`src/rtl/status_blink_scheduler.sv`:
```
// Round-robin scheduler that plays per-requester blink counts on one shared indicator.
// Each grant produces N pulses, then an inter-code gap, then a one-cycle ack.
module status_blink_scheduler #(
    parameter int NUM_REQ    = 4,
    parameter int CODE_W     = 3,
    parameter int ON_CYCLES  = 20,
    parameter int OFF_CYCLES = 20,
    parameter int GAP_CYCLES = 80
) (
    input  logic                       clk,
    input  logic                       rst,
    input  logic                       enable,
    input  logic [NUM_REQ-1:0]         req,
    input  logic [NUM_REQ*CODE_W-1:0]  code,
    output logic                       led_out,
    output logic [NUM_REQ-1:0]         grant,
    output logic [NUM_REQ-1:0]         ack,
    output logic                       busy
);

    localparam int MAX_ON_OFF = (ON_CYCLES > OFF_CYCLES) ? ON_CYCLES : OFF_CYCLES;
    localparam int MAX_CYC    = (MAX_ON_OFF > GAP_CYCLES) ? MAX_ON_OFF : GAP_CYCLES;
    localparam int TIMER_W    = $clog2(MAX_CYC) + 1;
    localparam int IDX_W      = $clog2(NUM_REQ);

    localparam logic [1:0] S_IDLE = 2'd0;
    localparam logic [1:0] S_ON   = 2'd1;
    localparam logic [1:0] S_OFF  = 2'd2;
    localparam logic [1:0] S_GAP  = 2'd3;

    localparam logic [TIMER_W-1:0] ON_LAST  = TIMER_W'(ON_CYCLES - 1);
    localparam logic [TIMER_W-1:0] OFF_LAST = TIMER_W'(OFF_CYCLES - 1);
    localparam logic [TIMER_W-1:0] GAP_LAST = TIMER_W'(GAP_CYCLES - 1);

    logic [1:0]         r_state;
    logic [TIMER_W-1:0] r_timer;
    logic [CODE_W-1:0]  r_pulses;
    logic [IDX_W-1:0]   r_idx;
    logic [IDX_W-1:0]   r_last;
    logic               r_led;
    logic [NUM_REQ-1:0] r_grant;
    logic [NUM_REQ-1:0] r_ack;
    logic               r_busy;

    logic [NUM_REQ-1:0] w_eligible;
    logic               w_found;
    logic [IDX_W-1:0]   w_sel;
    logic [IDX_W:0]     w_rr_idx;
    logic [CODE_W-1:0]  w_sel_code;

    // A requester with a zero count is never eligible, so it is never granted or acked.
    always_comb begin
        for (int i = 0; i < NUM_REQ; i++) begin
            w_eligible[i] = req[i] && (code[i*CODE_W +: CODE_W] != '0);
        end
    end

    // NOTE: every combinational output gets a default first so no path leaves it unassigned (no latch).
    always_comb begin
        w_found  = 1'b0;
        w_sel    = '0;
        w_rr_idx = '0;
        for (int k = 0; k < NUM_REQ; k++) begin
            w_rr_idx = {1'b0, r_last} + (IDX_W+1)'(k) + (IDX_W+1)'(1);
            if (w_rr_idx >= (IDX_W+1)'(NUM_REQ)) begin
                w_rr_idx = w_rr_idx - (IDX_W+1)'(NUM_REQ);
            end
            if (!w_found && w_eligible[w_rr_idx[IDX_W-1:0]]) begin
                w_found = 1'b1;
                w_sel   = w_rr_idx[IDX_W-1:0];
            end
        end
    end

    assign w_sel_code = code[w_sel*CODE_W +: CODE_W];

    // NOTE: sequential state uses non-blocking assignments so every register samples pre-edge values.
    always_ff @(posedge clk or posedge rst) begin
        if (rst) begin
            r_state  <= S_IDLE;
            r_timer  <= '0;
            r_pulses <= '0;
            r_idx    <= '0;
            r_last   <= IDX_W'(NUM_REQ - 1);
            r_led    <= 1'b0;
            r_grant  <= '0;
            r_ack    <= '0;
            r_busy   <= 1'b0;
        end else begin
            r_ack <= '0;
            case (r_state)
                S_IDLE: begin
                    if (enable && w_found) begin
                        r_state  <= S_ON;
                        r_timer  <= '0;
                        r_pulses <= w_sel_code;
                        r_idx    <= w_sel;
                        r_last   <= w_sel;
                        r_led    <= 1'b1;
                        r_grant  <= NUM_REQ'(1) << w_sel;
                        r_busy   <= 1'b1;
                    end
                end
                S_ON: begin
                    if (r_timer == ON_LAST) begin
                        r_timer  <= '0;
                        r_pulses <= r_pulses - CODE_W'(1);
                        r_led    <= 1'b0;
                        // Last pulse of the code heads to the gap instead of the inter-pulse low.
                        r_state  <= (r_pulses != CODE_W'(1)) ? S_OFF : S_GAP;
                    end else begin
                        r_timer <= r_timer + TIMER_W'(1);
                    end
                end
                S_OFF: begin
                    if (r_timer == OFF_LAST) begin
                        r_timer <= '0;
                        r_led   <= 1'b1;
                        r_state <= S_ON;
                    end else begin
                        r_timer <= r_timer + TIMER_W'(1);
                    end
                end
                S_GAP: begin
                    if (r_timer == GAP_LAST) begin
                        r_timer <= '0;
                        r_state <= S_IDLE;
                        r_grant <= '0;
                        r_busy  <= 1'b0;
                        r_ack   <= NUM_REQ'(1) << r_idx;
                    end else begin
                        r_timer <= r_timer + TIMER_W'(1);
                    end
                end
                default: begin
                    r_state <= S_IDLE;
                end
            endcase
        end
    end

    assign led_out = r_led;
    assign grant   = r_grant;
    assign ack     = r_ack;
    assign busy    = r_busy;

endmodule

```
`config.mk`:
```
export PLATFORM = ihp-sg13g2
export DESIGN_NAME = status_blink_scheduler
export DESIGN_NICKNAME = d
export VERILOG_FILES = /design/src/rtl/status_blink_scheduler.sv
export SDC_FILE = /design/constraint.sdc
export NUM_CORES = 1
export LEC_CHECK = 0
export ABC_AREA = 1
export BUFFER_PORTS_ARGS = -buffer_cell sg13g2_buf_2
export CAP_MARGIN = 20
export CELL_PAD_IN_SITES_DETAIL_PLACEMENT = 0
export CELL_PAD_IN_SITES_GLOBAL_PLACEMENT = 1
export CORE_AREA = 24 24 109 112
export DETAILED_ROUTE_END_ITERATION = 10
export DIE_AREA = 0 0 133 136
export PLACE_DENSITY = 0.93
export SLEW_MARGIN = 20
export SYNTH_ARGS = -nofsm -noshare
export SYNTH_HDL_FRONTEND = slang
export SYNTH_SLANG_ARGS = --single-unit
```
`constraint.sdc`:
```
create_clock -name clk -period 1.6 [get_ports clk]
set_clock_uncertainty 0.1 [all_clocks]
set_input_delay 0.16 -clock clk [delete_from_list [all_inputs] [get_ports clk]]
set_output_delay 0.16 -clock clk [all_outputs]
set_load 0.005 [all_outputs]
```
# Yosys cells after proc, flatten, opt, wreduce, memory -nomap -nowiden
# Index checks and enable logic that the tools add are counted.
# W data, S select, Z words.
[totals] regBits=27 latch_bits=0 ram_bits=0 rom_bits=0 inputBits=19 output_inout_bits=10 word_cells=112 n_memories=0
[classes] add_sub_neg=12 mul=1 div_mod_pow=0 magnitude_cmp=8 n_eq_ne=10 shifts=3 n_mux=44 bitwise=0 n_reduce_logical=25
[ops] cell="$mux W2" count=12
[ops] cell="$mux W8" count=3
[ops] cell="$pmux W8 S3" count=1
[ops] cell="$mux W4" count=4
[ops] cell="$reduce_bool A3 Y1" count=5
[ops] cell="$mux W1" count=13
[ops] cell="$ge A3 B3 Y1 const B" count=4
[ops] cell="$lt A2 B3 Y1 const B" count=4
[ops] cell="$shiftx A12 B5 Y3" count=1
[ops] cell="$add A3 B1 Y3 const B" count=3
[ops] cell="$add A8 B1 Y8 const B" count=1
[ops] cell="$bmux W1 S2" count=4
[ops] cell="$eq A8 B5 Y1 const B" count=1
[ops] cell="$eq A8 B7 Y1 const B" count=1
[ops] cell="$logic_and A1 B1 Y1" count=8
[ops] cell="$ne A2 B2 Y1 const B" count=4
[ops] cell="$pmux W2 S4" count=1
[ops] cell="$pmux W4 S2" count=1
[ops] cell="$reduce_and A4 Y1" count=2
[ops] cell="$shl A1 B2 Y4 const A" count=2
[ops] cell="$sub A2 B1 Y2 const B" count=4
[ops] cell="$add A2 B2 Y3 const B" count=2
[ops] cell="$mux W3" count=2
[ops] cell="$pmux W3 S2" count=1
[ops] cell="other kinds (14)" count=19

# Logic depth before layout (Yosys ltp)
# Gate-level depths: netlist (run 1).
[logic_depth] depth_word=19 depth_mapped=16 mapped_depth_nobuf=16

# Worst setup path after synthesis (run 1)
# OpenSTA, ideal clock, no wires.
[synth_timing] path_kind="register to register" startpoint="register r_last[0]" endpoint="register r_pulses[2]" setup_time_ns=0.117 arrival_ns=1.111 required_ns=1.383 setup_slack_ns=0.272 path_stages_with_launch=14 synth_period_minus_slack_ns=1.328 path_cell_list="dfrbpq_1 -> buf_16 -> xnor2_1 -> nand3_1 -> inv_1 -> nand3_1 -> nand3_1 -> buf_8 -> nand3_1 -> nand2_1 -> nor2_1 -> nand2_1 -> nand2_1 -> nand2_1"
[synth_via] elab_chain_cells=19 word_cells_on_any_way=47
[synth_rtl] element="start, declared" line="39" rtl="logic [IDX_W-1:0] r_last;"
[synth_rtl] element="start signal, assigned" line="84" rtl="r_last <= IDX_W'(NUM_REQ - 1);"
[synth_rtl] element="start signal, assigned" line="98" rtl="r_last <= w_sel;"
[synth_rtl] element="branches (longest 19 deep; another with $add A2 B1 Y3)"
[synth_rtl] element="end signal, assigned" line="96" rtl="r_pulses <= w_sel_code;"
[synth_rtl] element="end signal, assigned" line="107" rtl="r_pulses <= r_pulses - CODE_W'(1);"
[synth_rtl] element="end, declared" line="37" rtl="logic [CODE_W-1:0] r_pulses;"
# Several ways; the timed one is not identified. The select of a mux whose other input is x is not followed.
# A chain may end at the register's enable or synchronous reset.

# Final worst setup path (run 1)
# Ends and elaborated chain as after synthesis.

==> results of run 1 <==
==> critical path: stages (launching register included) <==
cell and delay, ns:
dfrbpq_2 0.26, buf_1 0.11, nand3_1 0.13, nand2_2 0.08, nor2_2 0.05, nor2_1 0.06
nand2_1 0.07, nor2b_2 0.09, nor2b_2 0.12, nand3_1 0.11, nand2_1 0.07, nor2_2 0.04
nand2_2 0.03, nand2_2 0.05, nand2_2 0.03
==> power by group <==
| group | internal (mW) | switching, mW |
|---|---|---|
| sequential | 1.18 | 0.106 |
| combinational | 0.531 | 0.791 |
| clock | 0.117 | 0.137 |
==> registers in the layout (all words and copies together) (netlist names) <==
name and count:
busy 1, r_timer 8, ack 4, r_state 2
r_pulses 3, r_last 2, grant 4, r_idx 2
led_out 1
==> Yosys cell counts, drive strengths merged <==
library cell	n	share of area (%)
xnor2	2	0.94
a21oi	12	3.5
nand2	64	16
nor2b	6	2.1
nor2	26	6.6
nand3b	1	0.41
a22oi	2	0.70
nand4	2	0.70
xor2	2	0.94
nand3	26	7.6
inv	34	6.6
dfrbpq	27	43
nand2b	3	0.88
nor4	3	1.1
nor3	5	1.5
o21ai	14	4.1
buf	2	2.2
a221oi	1	0.47
a21o	3	1.2
==> cell families (layout without fill, tap and decap cells) <==
group / Yosys count / in the layout
compound gates: 32 / 32
flops: 27 / 27
buf+inv: 36 / 89
xor+xnor: 4 / 4
simple gates: 136 / 136
==> how the worst max path moves through the flow <==
stage               from     endpoint  slack (ns)  cells after the start
6_report       r_last[0]  r_pulses[2]        0.09                     14
3_5_place_dp   r_last[0]  r_pulses[2]       -0.04                     12
5_1_grt        r_last[0]  r_pulses[1]       -0.03                     13
2_1_floorplan  r_last[0]  r_pulses[2]        0.27                     13
4_1_cts        r_last[0]  r_pulses[2]        0.03                     12
3_3_place_gp   r_last[0]  r_pulses[2]       -0.06                     12
==> cell type report <==
type	instances	area share (%)
multi-input cells	172	43.1
flip-flops and latches	27	37.2
clock inverters	1	0.153
inverters	34	5.71
clock buffers	5	2.04
repair buffers	49	11.7
==> stage by stage <==
step                instance area (µm²)  utilization (%)  hold WS, ns
floorplan                          3100                -        0.150
global placement                   3360             47.5        0.157
detailed placement                 3360             47.5        0.160
CTS                                3440             48.6        0.131
global route                       3560             50.4        0.134
finish                             3560             50.4        0.133
==> what timing repair did <==
action / CTS / global route
setup buffers: 0 / 12
resized for setup: 1 / 8
pin swaps: 0 / 14
setup endpoints to repair: 3 / 10
==> per-layer routing <==
layer   share of wire (%)  GRT usage, %  wire length (µm)
Metal2                 50          10.6              2840
Metal3                 48          7.79              2740
Metal4                1.4             0                77
Metal5                  0             0                 0
==> flow_summary_export.csv, run 1 <==
group,metric,value,unit
critical_path,crit_arrival,1.49,ns
critical_path,r2r-start,"r_last[0]",
sta,worstMarginPinSlew,0.214,ns
placed_design,dp_hpwl,4600,µm
sta,setup_viol,0,
synth,synth-xor-area-share,1.87,%
global_routing,grt_pass1_vias,1611,
critical_path,cp-start-kind,"flop",
routing,drt_pass1_iterations,4,
power_and_ir_drop,ir_drop,0.00898,V
final_layout,multiInputGateArea,1530,µm²
clock_network,cts_tree,"done",
synth,synth_compound_area_share,10.0,%
final_layout,fillers,436,
global_routing,gr-total-overflow,0,
sta,max_freq,663,MHz
routing,vias,1604,
clock_network,cts.reportedPaths.clkPinSlew,0.05,ns
synth,yosys.area_share.simple,36.6,%
sta,finalHoldViolCount,0,
synth,ys_seq_area_share,42.7,%
routing,drc,0,
final_layout,area_delta_synth_final,14.9,%
synth,synth_cell_types,25,
min_path,hold_end,"r_pulses[0]",
final_layout,final_common_cell,"nand2_1",
critical_path,worstPathMaxFanout,7,
sta,fin_setup_tns,0,ns
floorplanning,dieHeight,136,µm
floorplanning,dieArea,18100,µm²
clock_network,cts.sinks,27,
global_routing,grt_max_degree,9,
sta,rsz0062_at_grt,"yes",
global_routing,grt_usage,4.51,%
placed_design,gp_congestion,0.531,
final_layout,drive_gt1_share,21.2,%
clock_network,cts_buffers,5,
synth,yosys-mux-area-fraction,0,%
clock_network,clock_latency,0.19,ns
routing,vias_per_cell,5.57,
power_and_ir_drop,cellLeakagePower,232,nW
synth,syn_nets,254,
placed_design,portBuffers,28,
synth,synth_cells,235,
floorplanning,fp-row-count,22,
sta,relSlewSlack,91.4,%
floorplanning,tap-cell-count,0,
final_layout,diodes,0,
critical_path,end_kind,"flop",
final_layout,ff_latch_area,1320,µm²
critical_path,required,1.58,ns
synth,syn_area,3100,µm²
min_path,hold_path_depth,5,
critical_path,reg2reg_slack,0.09,ns
sta,min_period,1.51,ns
clock_network,ctsHoldBuffers,0,
synth,yosysWarnings,1,
routing,post_drt_wl_per_cell,19.7,µm
sta,fin_crit_sh,94.3,%
clock_network,root_buffer,"buf_4",
floorplanning,ios,29,
global_routing,antenna_found_initial,0,
outcome,status,"completed",
synth,syn_avg_cell_area,13.2,µm²
sta,finalMaxSlewViolations,0,
min_path,hold_class,"input port to flop",
placed_design,place_ws,-0.0398,ns
placed_design,place_inst,271,
synth,ys_ff_latch,27,
floorplanning,core_area,7070,µm²
floorplanning,die_w,133,µm
critical_path,path_class,"flop to flop",
power_and_ir_drop,power_density,805,nW/µm²
min_path,min_from,"code[3]",
power_and_ir_drop,power.total,2.86,mW
routing,wirelength,5660,µm
final_layout,mostFrequentLayoutCells,"52 x nand2_1, 33 x inv_1, 30 x buf_2",
routing,ant_nets,0,
final_layout,nets,308,
global_routing,grt_pass1_wl,9290,µm
critical_path,worstReg2RegEnd,"r_pulses[2]",
clock_network,clockBufferDepth,2,
clock_network,htree_levels,2,
floorplanning,start_util,43.8,%
synth,synth_comb_area_leader,"simple AND/OR/NAND/NOR gates",
routing,first_iter_violations,105,
final_layout,fin_cells,288,
sta,setup_ws,0.0906,ns
sta,drv_fanout,0,
flow_run,max-cap-violations,0,
critical_path,worstRegToRegCells,14,
Note: power is estimated with default switching activity, not from simulation.
==> run 2: changes to the inputs <==
--- a/config.mk
+++ b/config.mk
@@ -6,14 +6,15 @@
 export NUM_CORES = 1
 export LEC_CHECK = 0
 export ABC_AREA = 1
-export BUFFER_PORTS_ARGS = -buffer_cell sg13g2_buf_2
+export BUFFER_PORTS_ARGS = -buffer_cell sg13g2_buf_1
 export CAP_MARGIN = 20
 export CELL_PAD_IN_SITES_DETAIL_PLACEMENT = 0
 export CELL_PAD_IN_SITES_GLOBAL_PLACEMENT = 1
-export CORE_AREA = 24 24 109 112
+export CORE_AREA = 24 24 108 111
+export CTS_BUF_LIST = sg13g2_buf_2
 export DETAILED_ROUTE_END_ITERATION = 10
-export DIE_AREA = 0 0 133 136
-export PLACE_DENSITY = 0.93
+export DIE_AREA = 0 0 132 135
+export PLACE_DENSITY = 0.94
 export SLEW_MARGIN = 20
 export SYNTH_ARGS = -nofsm -noshare
 export SYNTH_HDL_FRONTEND = slang
==> flow_summary_export.csv, run 2 (synthesized netlist as in run 1, its figures left out) <==
group,metric,value,unit
final_layout,largest_register_ffs,8,
routing,ant_nets,0,
global_routing,grt_pass1_wl,8830,µm
sta,relSlewSlack,90.5,%
min_path,min_from,"code[3]",
sta,drv_fanout,0,
floorplanning,start_util,44.3,%
min_path,hold_end,"r_pulses[0]",
sta,min_period,1.50,ns
routing,post_drt_wl_per_cell,18.5,µm
critical_path,slowest_stage,"dfrbpq_2",
clock_network,root_buffer,"buf_2",
clock_network,clock_latency,0.20,ns
floorplanning,dieHeight,135,µm
final_layout,drive_gt1_share,10.1,%
clock_network,htree_levels,2,
critical_path,reg2reg_slack,0.1,ns
floorplanning,die_w,132,µm
outcome,status,"completed",
placed_design,dp_hpwl,4360,µm
clock_network,cts_tree,"done",
critical_path,r2r-start,"r_last[0]",
sta,fin_crit_sh,93.9,%
sta,worstMarginPinSlew,0.239,ns
routing,wirelength,5320,µm
floorplanning,ios,29,
critical_path,cp-start-kind,"flop",
power_and_ir_drop,cellLeakagePower,228,nW
floorplanning,fp-row-count,22,
critical_path,crit_buf_inv,1,
global_routing,gr-total-overflow,0,
critical_path,path_class,"flop to flop",
routing,vias_per_cell,5.46,
power_and_ir_drop,power_density,785,nW/µm²
final_layout,area_delta_synth_final,11.8,%
min_path,hold_path_depth,5,
routing,first_iter_violations,106,
clock_network,cts.reportedPaths.clkPinSlew,0.07,ns
floorplanning,core_area,6990,µm²
routing,drt_pass1_iterations,4,
critical_path,end_kind,"flop",
final_layout,mostFrequentLayoutCells,"56 x nand2_1, 43 x buf_1, 33 x inv_1",
power_and_ir_drop,power.total,2.72,mW
clock_network,cts_buffers,5,
global_routing,grt_pass1_vias,1590,
global_routing,grt_max_degree,9,
final_layout,nets,307,
critical_path,cp_common_cell,"nand2_1",
sta,rsz0062_at_grt,"yes",
critical_path,max_stage_delay,0.27,ns
flow_run,max-cap-violations,0,
power_and_ir_drop,ir_drop,0.0172,V
sta,finalMaxSlewViolations,0,
placed_design,place_inst,273,
final_layout,diodes,0,
routing,vias,1566,
placed_design,gp_congestion,0.531,
final_layout,final_common_cell,"nand2_1",
final_layout,fin_cells,287,
global_routing,grt_usage,4.27,%
sta,finalHoldViolCount,0,
sta,setup_viol,0,
critical_path,worstPathCellList,"xnor2_1 -> nand3_1 -> buf_2 -> nand2_1 -> nand2_2 -> nand3_1 -> nand2_2 -> nor2_1 -> a21oi_1 -> nand2_1 -> nand2_1 -> nand2_1",
critical_path,required,1.59,ns
critical_path,worstPathMaxFanout,8,
final_layout,regMostFlops,"r_timer",
critical_path,crit_arrival,1.50,ns
clock_network,clockBufferDepth,2,
floorplanning,tap-cell-count,0,
global_routing,antenna_found_initial,0,
critical_path,worstReg2RegEnd,"r_pulses[1]",
sta,max_freq,665,MHz
critical_path,worstRegToRegCells,12,
routing,drc,0,
critical_path,critical-path-top-delay-family,"simple AND/OR/NAND/NOR gates",
floorplanning,dieArea,17800,µm²
placed_design,portBuffers,28,
clock_network,ctsHoldBuffers,0,
clock_network,cts.sinks,27,
min_path,hold_class,"input port to flop",
[run 2: through the flow]
step	hold WS, ns	util, %	instance area [µm²]	setup WS, ns	TNS [ns]
finish	0.116	49.6	3460	0.0970	0
global route	0.126	49.6	3460	-0.0524	-0.152
CTS	0.110	48.6	3400	0.0827	0
detailed placement	0.161	47.6	3320	-0.00865	-0.00865
global placement	0.158	47.6	3320	0.00368	0
floorplan	0.150	-	3100	0.272	0
[run 2: worst reg2reg max path, stage delays in order (launching register included)]
cell      delay [ns]
dfrbpq_2        0.27
xnor2_1         0.19
nand3_1         0.12
buf_2           0.11
nand2_1         0.05
nand2_2         0.06
nand3_1         0.05
nand2_2         0.12
nor2_1          0.10
a21oi_1         0.09
nand2_1         0.05
nand2_1         0.05
nand2_1         0.03
[run 2: layer usage]
metal	GRT usage [%]	wire length [µm]	vias to the layer above
Metal4	0	102	0
Metal2	9.43	2510	664
Metal5	0	0	-
Metal1	-	-	882
Metal3	7.82	2710	20
[run 2: where the power goes]
part	switching (mW)	internal (mW)
clock	0.132	0.0649
sequential	0.106	1.18
combinational	0.737	0.503
total	0.976	1.74
[run 2: cell type report]
cell class | count | area (µm²)
inverters | 34 | 203
multi-input cells | 172 | 1510
clock inverters | 1 | 5.44
repair buffers | 48 | 377
clock buffers | 5 | 45.4
fillers | 444 | 3520
flip-flops and latches | 27 | 1330
[run 2: repair_timing]
item,4_1_cts,5_1_grt
endpoints found under the setup margin,5,7
pin swaps,0,7
resized for setup,1,5
hold endpoints to repair,0,0
setup buffers,2,6
[run 2: how the worst max path moves through the flow]
stage / start / end / slack (ns) / depth (start not counted)
5_1_grt: r_last[0] / r_pulses[2] / -0.05 / 13
6_report: r_last[0] / r_pulses[1] / 0.1 / 12
3_3_place_gp: code[7] / r_pulses[2] / 0.004 / 16
4_1_cts: r_last[0] / r_pulses[1] / 0.08 / 11
3_5_place_dp: r_last[0] / r_pulses[2] / -0.009 / 13
2_1_floorplan: r_last[0] / r_pulses[2] / 0.27 / 13
==> run 3: changes to the inputs <==
--- a/config.mk
+++ b/config.mk
@@ -15,6 +15,7 @@
 export DETAILED_ROUTE_END_ITERATION = 10
 export DIE_AREA = 0 0 132 135
 export PLACE_DENSITY = 0.94
+export RECOVER_POWER = 100
 export SLEW_MARGIN = 20
 export SYNTH_ARGS = -nofsm -noshare
 export SYNTH_HDL_FRONTEND = slang
==> flow_summary_export.csv, run 3 (synthesized netlist as in run 1, its figures left out) <==
group,metric,value,unit
final_layout,nets,307,
routing,first_iter_violations,106,
critical_path,worstPathMaxFanout,8,
final_layout,fin_area,3460,µm²
floorplanning,fp-row-count,22,
global_routing,metal3_usage,7.82,%
floorplanning,dieArea,17800,µm²
clock_network,ctsHoldBuffers,0,
placed_design,portBuffers,28,
final_layout,final_common_cell,"nand2_1",
routing,vias,1567,
final_layout,fin_cells,287,
critical_path,crit_arrival,1.50,ns
sta,rsz0062_at_grt,"yes",
floorplanning,ios,29,
placed_design,post_dp_cell_area,3320,µm²
global_routing,grt_busiest_layer,"Metal2",
final_layout,drive_gt1_share,9.76,%
power_and_ir_drop,ir_drop,0.0172,V
final_layout,largest_register_ffs,8,
global_routing,grt_usage,4.27,%
routing,ant_nets,0,
global_routing,gr-total-overflow,0,
sta,timing.hold.ws,0.116,ns
routing,vias_per_cell,5.46,
min_path,hold_class,"input port to flop",
floorplanning,tap-cell-count,0,
sta,fin_crit_sh,93.9,%
flow_run,max-cap-violations,0,
outcome,status,"completed",
placed_design,dp_hpwl,4360,µm
global_routing,grt_util_metal4,0,%
clock_network,clockBufferDepth,2,
clock_network,cts_buffers,5,
power_and_ir_drop,cellLeakagePower,228,nW
final_layout,fin_util,49.6,%
global_routing,grt_pass1_wl,8830,µm
critical_path,path_class,"flop to flop",
clock_network,root_buffer,"buf_2",
clock_network,cts.sinks,27,
final_layout,mostFrequentLayoutCells,"56 x nand2_1, 44 x buf_1, 33 x inv_1",
sta,finalMaxSlewViolations,0,
clock_network,cts_tree,"done",
placed_design,gp_congestion,0.531,
floorplanning,start_util,44.3,%
final_layout,fillers,445,
sta,worstMarginPinSlew,0.239,ns
sta,min_period,1.50,ns
sta,finalHoldViolCount,0,
global_routing,antenna_found_initial,0,
clock_network,htree_levels,2,
global_routing,grt_pass1_vias,1590,
power_and_ir_drop,power_density,786,nW/µm²
clock_network,clock_latency,0.20,ns
sta,drv_fanout,0,
sta,max_freq,665,MHz
floorplanning,core_area,6990,µm²
clock_network,cts.reportedPaths.clkPinSlew,0.07,ns
final_layout,regMostFlops,"r_timer",
global_routing,grt_max_degree,9,
routing,drt_pass1_iterations,4,
routing,drc,0,
routing,wirelength,5320,µm
final_layout,diodes,0,
routing,post_drt_wl_per_cell,18.5,µm
final_layout,area_delta_synth_final,11.8,%
global_routing,grt_util_metal2,9.43,%
critical_path,cp-start-kind,"flop",
critical_path,required,1.59,ns
sta,setup_viol,0,
critical_path,end_kind,"flop",
floorplanning,die_w,132,µm
floorplanning,dieHeight,135,µm
sta,relSlewSlack,90.5,%
placed_design,place_inst,273,
[run 3: cell types whose count changed in the layout (fill, tap and decap cells not counted)]
| cell | delta |
|---|---|
| buf_1 | +1 |
| buf_2 | -1 |
[run 3: metrics by stage]
stage,setup TNS (ns),power (mW),setup slack (ns)
after floorplan,0,2.26,0.272
after global placement,0,2.41,0.00368
after detailed placement,-0.00865,2.42,-0.00865
after CTS,0,2.66,0.0827
after global routing,-0.152,2.95,-0.0524
final,0,2.72,0.0970
[run 3: routing by layer]
layer	routed length [µm]	vias up
Metal1	-	882
Metal2	2510	665
Metal3	2700	20
Metal4	102	0
Metal5	0	-
[run 3: repair_timing]
action                     in CTS  in global routing
pin swaps                       0                  7
setup endpoints to repair       5                  7
gates resized for setup         1                  5
setup buffers                   2                  6
[run 3: worst paths after layout]
path	from	to	slack, ns	depth (start not counted)
worst max-delay path	r_last[0]	r_pulses[1]	0.1	12
worst min register to register	r_idx[1]	ack[1]	0.19	1
worst max register to register	r_last[0]	r_pulses[1]	0.1	12
worst min-delay path	code[3]	r_pulses[0]	0.12	5
max in group asynchronous	rst	ack[2]	0.84	4
min in group asynchronous	rst	r_pulses[1]	0.19	2
[run 3: layout make-up]
cell class                      count  area (µm²)  area share [%]
Multi-Input combinational cell    172        1510            43.5
Sequential cell                    27        1330            38.3
Timing Repair Buffer               48         376            10.8
Inverter                           34         203            5.87
Clock buffer                        5        45.4            1.31
Clock inverter                      1        5.44           0.157
[run 3: where the power goes]
| group | switching (mW) | internal (mW) |
|---|---|---|
| sequential | 0.106 | 1.18 |
| clock | 0.132 | 0.0649 |
| combinational | 0.737 | 0.503 |
| total | 0.976 | 1.74 |
[run 3: worst max-delay path, cell delays in order, from the launching register on]
cell and delay [ns]:
dfrbpq_2 0.27, xnor2_1 0.19, nand3_1 0.12, buf_2 0.11, nand2_1 0.05, nand2_2 0.06, nand3_1 0.05, nand2_2 0.12
nor2_1 0.10, a21oi_1 0.09, nand2_1 0.05, nand2_1 0.05, nand2_1 0.03
